$ cat src/rtl/spu_ln_sqrt_pipe.sv
// Multi-cycle restoring square root with STEPS iterations per clock, FRAC fractional bits, optional rounding and remainder.
// Latency C+1 edges from accept to dout_valid_o; a held result blocks new input until it is consumed.
module spu_ln_sqrt_pipe #(
    parameter int DW    = 16,
    parameter int FRAC  = 0,
    parameter int STEPS = 1,
    parameter int TAGW  = 4
) (
    input  logic                              core_clk,
    input  logic                              rst_n,
    input  logic [DW-1:0]                     din_i,
    input  logic [TAGW-1:0]                   din_tag_i,
    input  logic                              round_en_i,
    input  logic                              din_valid_i,
    output logic                              din_ready_o,
    output logic [(DW+(DW%2))/2+FRAC-1:0]     sqrt_o,
    output logic [(DW+(DW%2))/2+FRAC:0]       rem_o,
    output logic [TAGW-1:0]                   tag_o,
    output logic                              dout_valid_o,
    input  logic                              dout_ready_i,
    output logic                              busy_o
);

    localparam int DE = DW + (DW % 2);
    localparam int N  = DE / 2 + FRAC;
    localparam int QW = N;
    localparam int C  = N / STEPS;
    localparam int CW = (C > 1) ? $clog2(C) : 1;
    localparam int RW = 2 * N;

    if ((N % STEPS) != 0) begin : g_bad_steps
        $error("spu_ln_sqrt_pipe: STEPS must divide N");
    end

    typedef enum logic [1:0] {S_IDLE, S_CALC, S_DONE} state_t;

    state_t          r_state;
    state_t          w_state_nxt;
    logic [RW-1:0]   r_rad;
    logic [QW-1:0]   r_q;
    logic [QW:0]     r_rem;
    logic [CW-1:0]   r_cnt;
    logic [TAGW-1:0] r_tag;
    logic            r_round;
    logic [QW-1:0]   r_sqrt;
    logic [QW:0]     r_rem_out;
    logic [TAGW-1:0] r_tag_out;

    logic [RW-1:0]   w_rad_nxt;
    logic [QW-1:0]   w_q_nxt;
    logic [QW:0]     w_rem_nxt;
    logic [QW+2:0]   w_t;
    logic [QW+2:0]   w_d;
    logic            w_ge;
    logic            w_round_up;
    logic [QW-1:0]   w_sqrt_fin;
    logic            w_accept;

    // STEPS chained restoring iterations; t/d keep two guard bits so nothing is lost in the compare.
    always_comb begin
        w_rad_nxt = r_rad;
        w_q_nxt   = r_q;
        w_rem_nxt = r_rem;
        w_t       = '0;
        w_d       = '0;
        w_ge      = 1'b0;
        for (int s = 0; s < STEPS; s++) begin
            w_t       = {w_rem_nxt, w_rad_nxt[RW-1 -: 2]};
            w_d       = {1'b0, w_q_nxt, 2'b01};
            w_ge      = (w_t >= w_d);
            w_rem_nxt = w_ge ? (QW+1)'(w_t - w_d) : (QW+1)'(w_t);
            w_q_nxt   = (w_q_nxt << 1) | QW'(w_ge);
            w_rad_nxt = w_rad_nxt << 2;
        end
        w_round_up = r_round && (w_rem_nxt > {1'b0, w_q_nxt}) && !(&w_q_nxt);
        w_sqrt_fin = w_q_nxt + QW'(w_round_up);
    end

    always_comb begin
        w_state_nxt  = r_state;
        din_ready_o  = 1'b0;
        dout_valid_o = 1'b0;
        busy_o       = 1'b0;
        case (r_state)
            S_IDLE: begin
                din_ready_o = 1'b1;
                if (din_valid_i) w_state_nxt = S_CALC;
            end
            S_CALC: begin
                busy_o = 1'b1;
                if (r_cnt == '0) w_state_nxt = S_DONE;
            end
            S_DONE: begin
                dout_valid_o = 1'b1;
                din_ready_o  = dout_ready_i;
                if (dout_ready_i) w_state_nxt = din_valid_i ? S_CALC : S_IDLE;
            end
            default: w_state_nxt = S_IDLE;
        endcase
    end

    assign w_accept = din_valid_i && din_ready_o;

    always_ff @(posedge core_clk or negedge rst_n) begin
        if (!rst_n) begin
            r_state   <= S_IDLE;
            r_rad     <= '0;
            r_q       <= '0;
            r_rem     <= '0;
            r_cnt     <= '0;
            r_tag     <= '0;
            r_round   <= 1'b0;
            r_sqrt    <= '0;
            r_rem_out <= '0;
            r_tag_out <= '0;
        end else begin
            r_state <= w_state_nxt;
            if (w_accept) begin
                r_rad   <= RW'(din_i) << (2 * FRAC);
                r_q     <= '0;
                r_rem   <= '0;
                r_tag   <= din_tag_i;
                r_round <= round_en_i;
                r_cnt   <= CW'(C - 1);
            end else if (r_state == S_CALC) begin
                r_rad <= w_rad_nxt;
                r_q   <= w_q_nxt;
                r_rem <= w_rem_nxt;
                if (r_cnt == '0) begin
                    r_sqrt    <= w_sqrt_fin;
                    r_rem_out <= w_rem_nxt;
                    r_tag_out <= r_tag;
                end else begin
                    r_cnt <= r_cnt - 1'b1;
                end
            end
        end
    end

    assign sqrt_o = r_sqrt;
    assign rem_o  = r_rem_out;
    assign tag_o  = r_tag_out;

endmodule

$ cat config.mk
export PLATFORM = asap7
export DESIGN_NAME = spu_ln_sqrt_pipe
export DESIGN_NICKNAME = d
export VERILOG_FILES = /design/src/rtl/spu_ln_sqrt_pipe.sv
export SDC_FILE = /design/constraint.sdc
export NUM_CORES = 1
export LEC_CHECK = 0
export BUFFER_PORTS_ARGS = -buffer_cell BUFx2_ASAP7_75t_R
export CAP_MARGIN = 20
export CORE_ASPECT_RATIO = 1.5
export CORE_MARGIN = 1
export CORE_UTILIZATION = 30
export CORNER = BC
export DETAILED_ROUTE_END_ITERATION = 7
export SLEW_MARGIN = 20
export SYNTH_ARGS = -nofsm -noshare
export SYNTH_HDL_FRONTEND = slang
export SYNTH_SLANG_ARGS = --single-unit
$ cat constraint.sdc
# times in ps, capacitances in fF
create_clock -name core_clk -period 372 [get_ports core_clk]
set_clock_uncertainty 15 [all_clocks]
set_input_delay 37.2 -clock core_clk [delete_from_list [all_inputs] [get_ports core_clk]]
set_output_delay 37.2 -clock core_clk [all_outputs]
set_load 0.5 [all_outputs]
==> impl_metrics.csv, run 1 <==
group,metric,value,unit
run_status,status,"complete, but fails checks",
run_status,violations,"setup timing",
global_route,grt_max_degree,65,
logic_synthesis,synth_top_cell_area_share,38.3,%
setup_path,reg2reg_from,"r_rad[14]$_DFFE_PN0P_",
layout,synthToLayoutAreaGrowth,28.4,%
clocking,htreeDepth,3,
logic_synthesis,synth_flop_cell,"DFFASRHQNx1",
timing,drv_slew,0,
routing,first_pass_iters,4,
die,core,208,sq um
clocking,clockBufferDepth,2,
logic_synthesis,syn_area,63.4,sq um
routing,vias,4986,
timing,finalWorstSetupSlack,-2.26,ps
logic_synthesis,netlist.top_cell.by_area,"DFFASRHQNx1",
setup_path,required,392,ps
timing,fmax,2670,MHz
place,io_buffers,48,
clocking,tritoncts,"done",
timing,worst_pin_slew,116,ps
setup_path,cp-start-kind,"flip-flop",
setup_path,cp-end-kind,"flip-flop",
clocking,root_buffer,"BUFx4",
die,die_h,19.8,microns
timing,fin_tns_setup,-6.15,ps
clocking,insertion_delay,49,ps
global_route,m4_usage,1.76,%
layout,drive_gt1_share,40.7,%
die,die_w,13.9,microns
logic_synthesis,async_flop_share,100,%
setup_path,startpoint,"r_rad[14]$_DFFE_PN0P_",
routing,remaining_drc_errors,0,
die,io_pins,49,
routing,viasPerCell,6.40,
hold_path,min_path_type,"primary input to flip-flop",
global_route,grt_use_total,6.68,%
setup_path,crit_type,"flip-flop to flip-flop",
setup_path,r2r_cells,14,
flow_run,max-cap-violations,0,
logic_synthesis,yosysUniqueCellTypes,41,
routing,wl_per_cell,1.91,microns
routing,antenna_left,0,
setup_path,r2r_slack,-2,ps
timing,finalSetupViolations,4,
setup_path,critPathCapture,"sqrt_o[0]$_DFFE_PN0P_",
layout,diodes,0,
setup_path,worst-path-max-fanout,5,
logic_synthesis,synth_top_cells_by_area,"DFFASRHQNx1 (38%), AO21x1 (5.5%), INVx1 (4.6%), AO32x1 (3.9%), XNOR2x2 (3.8%)",
global_route,grt-ovfl-total,0,
routing,drt-total-wl,1.49,mm
timing,finalCritPeriodShare,101,%
logic_synthesis,synth_common_cells,"INVx1 (67), DFFASRHQNx1 (64), AO21x1 (40), NAND2x1 (27), AND2x2 (26)",
die,start_util,30.6,%
place,placement.cell_area,74.9,sq um
clocking,cts_made_buffers,9,
global_route,top_usage_layer,"M3",
layout,fillers,998,
layout,fin_area,81.4,sq um
clocking,cts.sinks,64,
routing,drt-initial-drc-count,133,
timing,rsz0062_at_grt,"true",
logic_synthesis,yosysMostFrequentCell,"INVx1",
logic_synthesis,synth-seq-area-share,38.3,%
clocking,path_clk_slew,19,ps
die,num_rows,65,
place,hpwl,1.09,mm
logic_synthesis,yosysWarnings,1,
layout,nets,670,
die,die-area,275,sq um
logic_synthesis,ys_ff_latch,64,
logic_synthesis,avgSynthCellArea,0.139,sq um
setup_path,reg2reg_to,"sqrt_o[0]$_DFFE_PN0P_",
place,gp_congestion,0.603,
timing,finalHoldViolations,0,
global_route,grt_pass1_wl,2.33,mm
global_route,grt_pass1_vias,4655,
logic_synthesis,netlist_instances,457,
global_route,m3_usage,15.5,%
global_route,m2_usage,13.2,%
timing,period_needed,374,ps
timing,slew_headroom,63.9,%
setup_path,arrival,395,ps
timing repair:
| item | in CTS | in global routing |
|---|---|---|
| hold buffers | 30 | 7 |
| pin swaps | 4 | 4 |
| hold endpoints to repair | 23 | 35 |
| resized for setup | 1 | 4 |
| gates cloned | 0 | 1 |
| setup endpoints to repair | 4 | 7 |
| setup buffers | 6 | 5 |
stage by stage:
stage / hold WS (ps) / std cells / util, % / setup WS (ps)
after floorplan: 5.30 / 520 / - / -32.5
after global placement: 24.1 / 712 / 36.1 / 3.35
after detailed placement: 23.9 / 712 / 36.1 / -3.63
after CTS: 0.199 / 764 / 38.3 / -1.91
after global routing: 5.87 / 779 / 39.2 / -8.95
final: 7.57 / 779 / 39.2 / -2.26
cells in the final DEF, fill, tap and decap left out, types with 6 or more instances in the layout:
| cell | synthesis | layout |
|---|---|---|
| BUFx3 | 8 | 58 |
| NOR2x1 | 12 | 12 |
| OA21x2 | 17 | 17 |
| AO32x1 | 21 | 21 |
| AND3x1 | 11 | 11 |
| AO21x1 | 40 | 39 |
| OAI21x1 | 14 | 14 |
| TIEHIx1 | 1 | 64 |
| AO221x1 | 7 | 7 |
| BUFx2 | 21 | 85 |
| INVx1 | 67 | 67 |
| AO31x2 | 8 | 8 |
| OA211x2 | 10 | 10 |
| OR4x1 | 6 | 6 |
| OR3x1 | 17 | 16 |
| BUFx4 | 0 | 9 |
| NAND2x1 | 27 | 27 |
| AND2x2 | 26 | 26 |
| XNOR2x2 | 15 | 15 |
| DFFASRHQNx1 | 64 | 64 |
| AND4x1 | 7 | 7 |
flip-flops by register name (all words and copies together) (netlist names):
register  count
r_q           8
r_rad        16
sqrt_o        8
r_tag         4
r_cnt         3
rem_o         9
r_state       2
r_round       1
r_rem         9
tag_o         4
cell type report:
class	instances	area, sq um	share of cell area (%)
flip-flops and latches	64	24.3	29.8
clock buffers	12	1.56	1.92
inverters	67	2.93	3.60
clock inverters	4	0.394	0.483
multi-input cells	291	33.5	41.1
tie cells	64	2.80	3.44
well taps	130	3.79	4.65
repair buffers	147	12.2	15.0
routing by layer:
layer / wire (microns) / share of wire, %
M6: 0 / 0
M3: 833 / 56
M4: 95 / 6.4
M5: 33 / 2.2
M7: 0 / 0
M2: 525 / 35
how the worst min path moves through the flow:
stage,to,startpoint,cells past startpoint
finish,r_rad[10]$_DFFE_PN0P_,din_i[10],4
global route,r_rad[10]$_DFFE_PN0P_,din_i[10],4
CTS,r_rad[3]$_DFFE_PN0P_,din_i[3],3
detailed placement,sqrt_o[7]$_DFFE_PN0P_,sqrt_o[7]$_DFFE_PN0P_,1
global placement,sqrt_o[7]$_DFFE_PN0P_,sqrt_o[7]$_DFFE_PN0P_,1
floorplan,r_cnt[0]$_DFFE_PN0P_,rst_n,0
critical path, cell delays in order (launching register included):
cell and delay, ps:
DFFASRHQNx1 45, AND2x2 20, FAx1 23, OR2x2 21, AO221x1 22, AO22x2 23, BUFx3 18, AO211x2 20
OA21x2 21, XNOR2x2 27, OR4x1 35, OA21x2 29, BUFx3 17, AO31x2 13, OAI22x1 10
cells by family after synthesis:
family	share of synthesized area, %
flops	38.3
xor+xnor	5.33
buf+inv	9.29
simple gates	18.2
fa+ha+maj	0.736
compound gates	28.1
other cells	0.0690
Power of run 1 is left out: the tool's default activity adds up to more than one toggle a clock period on the data nets, which glitch-free logic cannot reach.
==> inputs of run 2 (changes only) <==
ABC_AREA = 1   (was default)
==> impl_metrics.csv, run 2 <==
group,metric,value,unit
run_status,status,"completed",
timing,worst_pin_slew,128,ps
routing,viasPerCell,6.05,
layout,drive_gt1_share,30.3,%
setup_path,crit_type,"flip-flop to flip-flop",
timing,finalCritPeriodShare,97.3,%
logic_synthesis,synth_top_cells_by_area,"DFFASRHQNx1 (38%), NOR2x1 (6.5%), OAI21x1 (5.5%), AOI21x1 (5.1%), NAND2x1 (5.0%)",
logic_synthesis,yosysUniqueCellTypes,34,
layout,largest_reg_flops,16,
global_route,grt_pass1_vias,4467,
logic_synthesis,syn_area,63.5,sq um
routing,antenna_left,0,
logic_synthesis,synth_top_cell_area_share,38.2,%
routing,remaining_drc_errors,0,
clocking,cts_made_buffers,9,
layout,synthToLayoutAreaGrowth,24.9,%
setup_path,worst-path-max-fanout,4,
logic_synthesis,avgSynthCellArea,0.137,sq um
routing,drt-total-wl,1.44,mm
place,hpwl,1.11,mm
flow_run,max-cap-violations,0,
logic_synthesis,synth-seq-area-share,38.2,%
layout,multi_input_area,33.3,sq um
logic_synthesis,synth_common_cells,"INVx1 (69), DFFASRHQNx1 (64), NOR2x1 (47), NAND2x1 (36), AO21x1 (35)",
global_route,grt_pass1_wl,2.27,mm
global_route,grt_max_degree,43,
clocking,clockBufferDepth,2,
setup_path,r2r_cells,20,
global_route,grt_use_total,6.58,%
timing,fmax,2760,MHz
layout,fillers,999,
logic_synthesis,synth_flop_cell,"DFFASRHQNx1",
layout,layout_common_cells,"BUFx2 (74), INVx1 (67), DFFASRHQNx1 (64), TIEHIx1 (64), NOR2x1 (48)",
timing,finalSetupViolations,0,
clocking,root_buffer,"BUFx4",
setup_path,slowest_stage,"DFFASRHQNx1",
routing,vias,4635,
layout,regArea,24.3,sq um
timing,drv_slew,0,
logic_synthesis,yosysMostFrequentCell,"INVx1",
place,gp_congestion,0.559,
die,num_rows,65,
setup_path,arrival,380,ps
timing,period_needed,362,ps
layout,fin_area,79.3,sq um
die,die_h,19.8,microns
timing,slew_headroom,59.8,%
logic_synthesis,yosysWarnings,1,
routing,wl_per_cell,1.88,microns
hold_path,min_path_cells,3,
clocking,cts.sinks,64,
routing,drt-initial-drc-count,77,
layout,diodes,0,
setup_path,reg2reg_to,"sqrt_o[6]$_DFFE_PN0P_",
logic_synthesis,netlist.top_cell.by_area,"DFFASRHQNx1",
die,core,208,sq um
setup_path,required,390,ps
layout,nets,657,
hold_path,min_from,"din_i[8]",
logic_synthesis,netlist_instances,462,
logic_synthesis,ys_ff_latch,64,
logic_synthesis,async_flop_share,100,%
setup_path,cp-end-kind,"flip-flop",
place,io_buffers,48,
setup_path,cp-start-kind,"flip-flop",
setup_path,critPathMaxStageDelay,47,ps
layout,final_common_cell,"BUFx2",
clocking,path_clk_slew,18,ps
setup_path,cp_cell_sequence,"NAND2x1 > INVx1 > FAx1 > INVx2 > OAI21x1 > XOR2x2 > INVx1 > NAND2x2 > AOI21x1 > NOR2x2 > INVx1 > NOR2x1 > NAND2x1 > OAI21x1 > AOI21x1 > NAND2x2 > INVx2 > NAND3x1 > NAND2x1 > AOI21x1",
die,die-area,275,sq um
setup_path,reg2reg_from,"r_rad[15]$_DFFE_PN0P_",
layout,final-instance-count-excl-fill,766,
timing,finalHoldViolations,0,
die,start_util,30.6,%
die,die_w,13.9,microns
hold_path,min_path_type,"primary input to flip-flop",
global_route,grt-ovfl-total,0,
place,dpl.cell_count,703,
layout,top_register,"r_rad",
hold_path,min_to,"r_rad[8]$_DFFE_PN0P_",
setup_path,r2r_slack,10,ps
place,placement.cell_area,73.2,sq um
clocking,htreeDepth,3,
die,io_pins,49,
clocking,tritoncts,"done",
routing,first_pass_iters,3,
clocking,insertion_delay,48,ps
## run 2: cell count changes in the layout (fill, tap and decap cells not counted), sizes merged, moves of 16 or more
cell,before,now
AOI21,4,28
NAND2,27,45
AND2,26,6
BUF,159,131
NOR2,12,53
OR3,17,0
OAI21,14,30
## run 2: critical path: cells and delay by family (launching register included)
kind / cells / cell delay [ps]
AND/OR/NAND/NOR: 8 / 98
AO/OA/AOI/OAI: 5 / 66
buffers and inverters: 5 / 57
flip-flops: 1 / 47
adder cells (fa/ha/maj): 1 / 32
XOR/XNOR: 1 / 28
## run 2: how the worst max path moves through the flow
stage                               start                    end  slack (ps)  depth (start not counted)
floorplan              r_q[0]$_DFFE_PN0P_  sqrt_o[6]$_DFFE_PN0P_         0.4                         18
global placement       r_q[2]$_DFFE_PN0P_  sqrt_o[6]$_DFFE_PN0P_           4                         18
detailed placement   r_rem[2]$_DFFE_PN0P_  sqrt_o[6]$_DFFE_PN0P_           1                         17
CTS                  r_rem[3]$_DFFE_PN0P_  sqrt_o[6]$_DFFE_PN0P_         0.9                         17
global route        r_rad[15]$_DFFE_PN0P_  sqrt_o[6]$_DFFE_PN0P_          -1                         20
finish              r_rad[15]$_DFFE_PN0P_  sqrt_o[6]$_DFFE_PN0P_          10                         20
## run 2: cell families after synthesis
family | synth area share, %
xor gates and xnor gates | 6.18
other | 0.0689
AOI/OAI and AO/OA | 23.9
and+or+nand+nor | 21.4
adders and majority gates | 0.528
buffers and inverters | 9.69
DFF | 38.2
## run 2: per-layer routing
metal  wire length, microns  global-route usage (%)  up-vias
M6                        0                       0        0
M2                      477                    12.4     2637
M7                        0                       0        -
M3                      846                    15.9      174
M4                       67                    1.09       38
M1                        -                       -     1786
M5                       50                    2.20        0
## run 2: what timing repair did
action / CTS / global route
setup buffers: 3 / 17
pin swaps: 1 / 8
gates cloned: 0 / 1
hold buffers: 24 / 2
endpoints found under the setup margin: 2 / 8
hold endpoints to repair: 38 / 2
resized for setup: 0 / 3
## run 2: layout make-up
class / count / area share [%]
Clock inverter: 5 / 0.827
Sequential cell: 64 / 30.6
Tie cell: 64 / 3.53
Tap cell: 130 / 4.78
Clock buffer: 11 / 1.67
Timing Repair Buffer: 120 / 12.2
Multi-Input combinational cell: 295 / 41.9
Inverter: 77 / 4.47
## run 2: metrics by stage
step	hold WS (ps)	util (%)	setup slack [ps]	TNS [ps]
after floorplan	5.30	-	0.408	0
after global placement	24.1	35.3	3.99	0
after detailed placement	24.0	35.3	1.37	0
after CTS	0.655	37.3	0.887	0
after global routing	0.173	38.2	-1.03	-1.03
final	2.48	38.2	10.2	0
Power of run 2 is left out for the same reason.
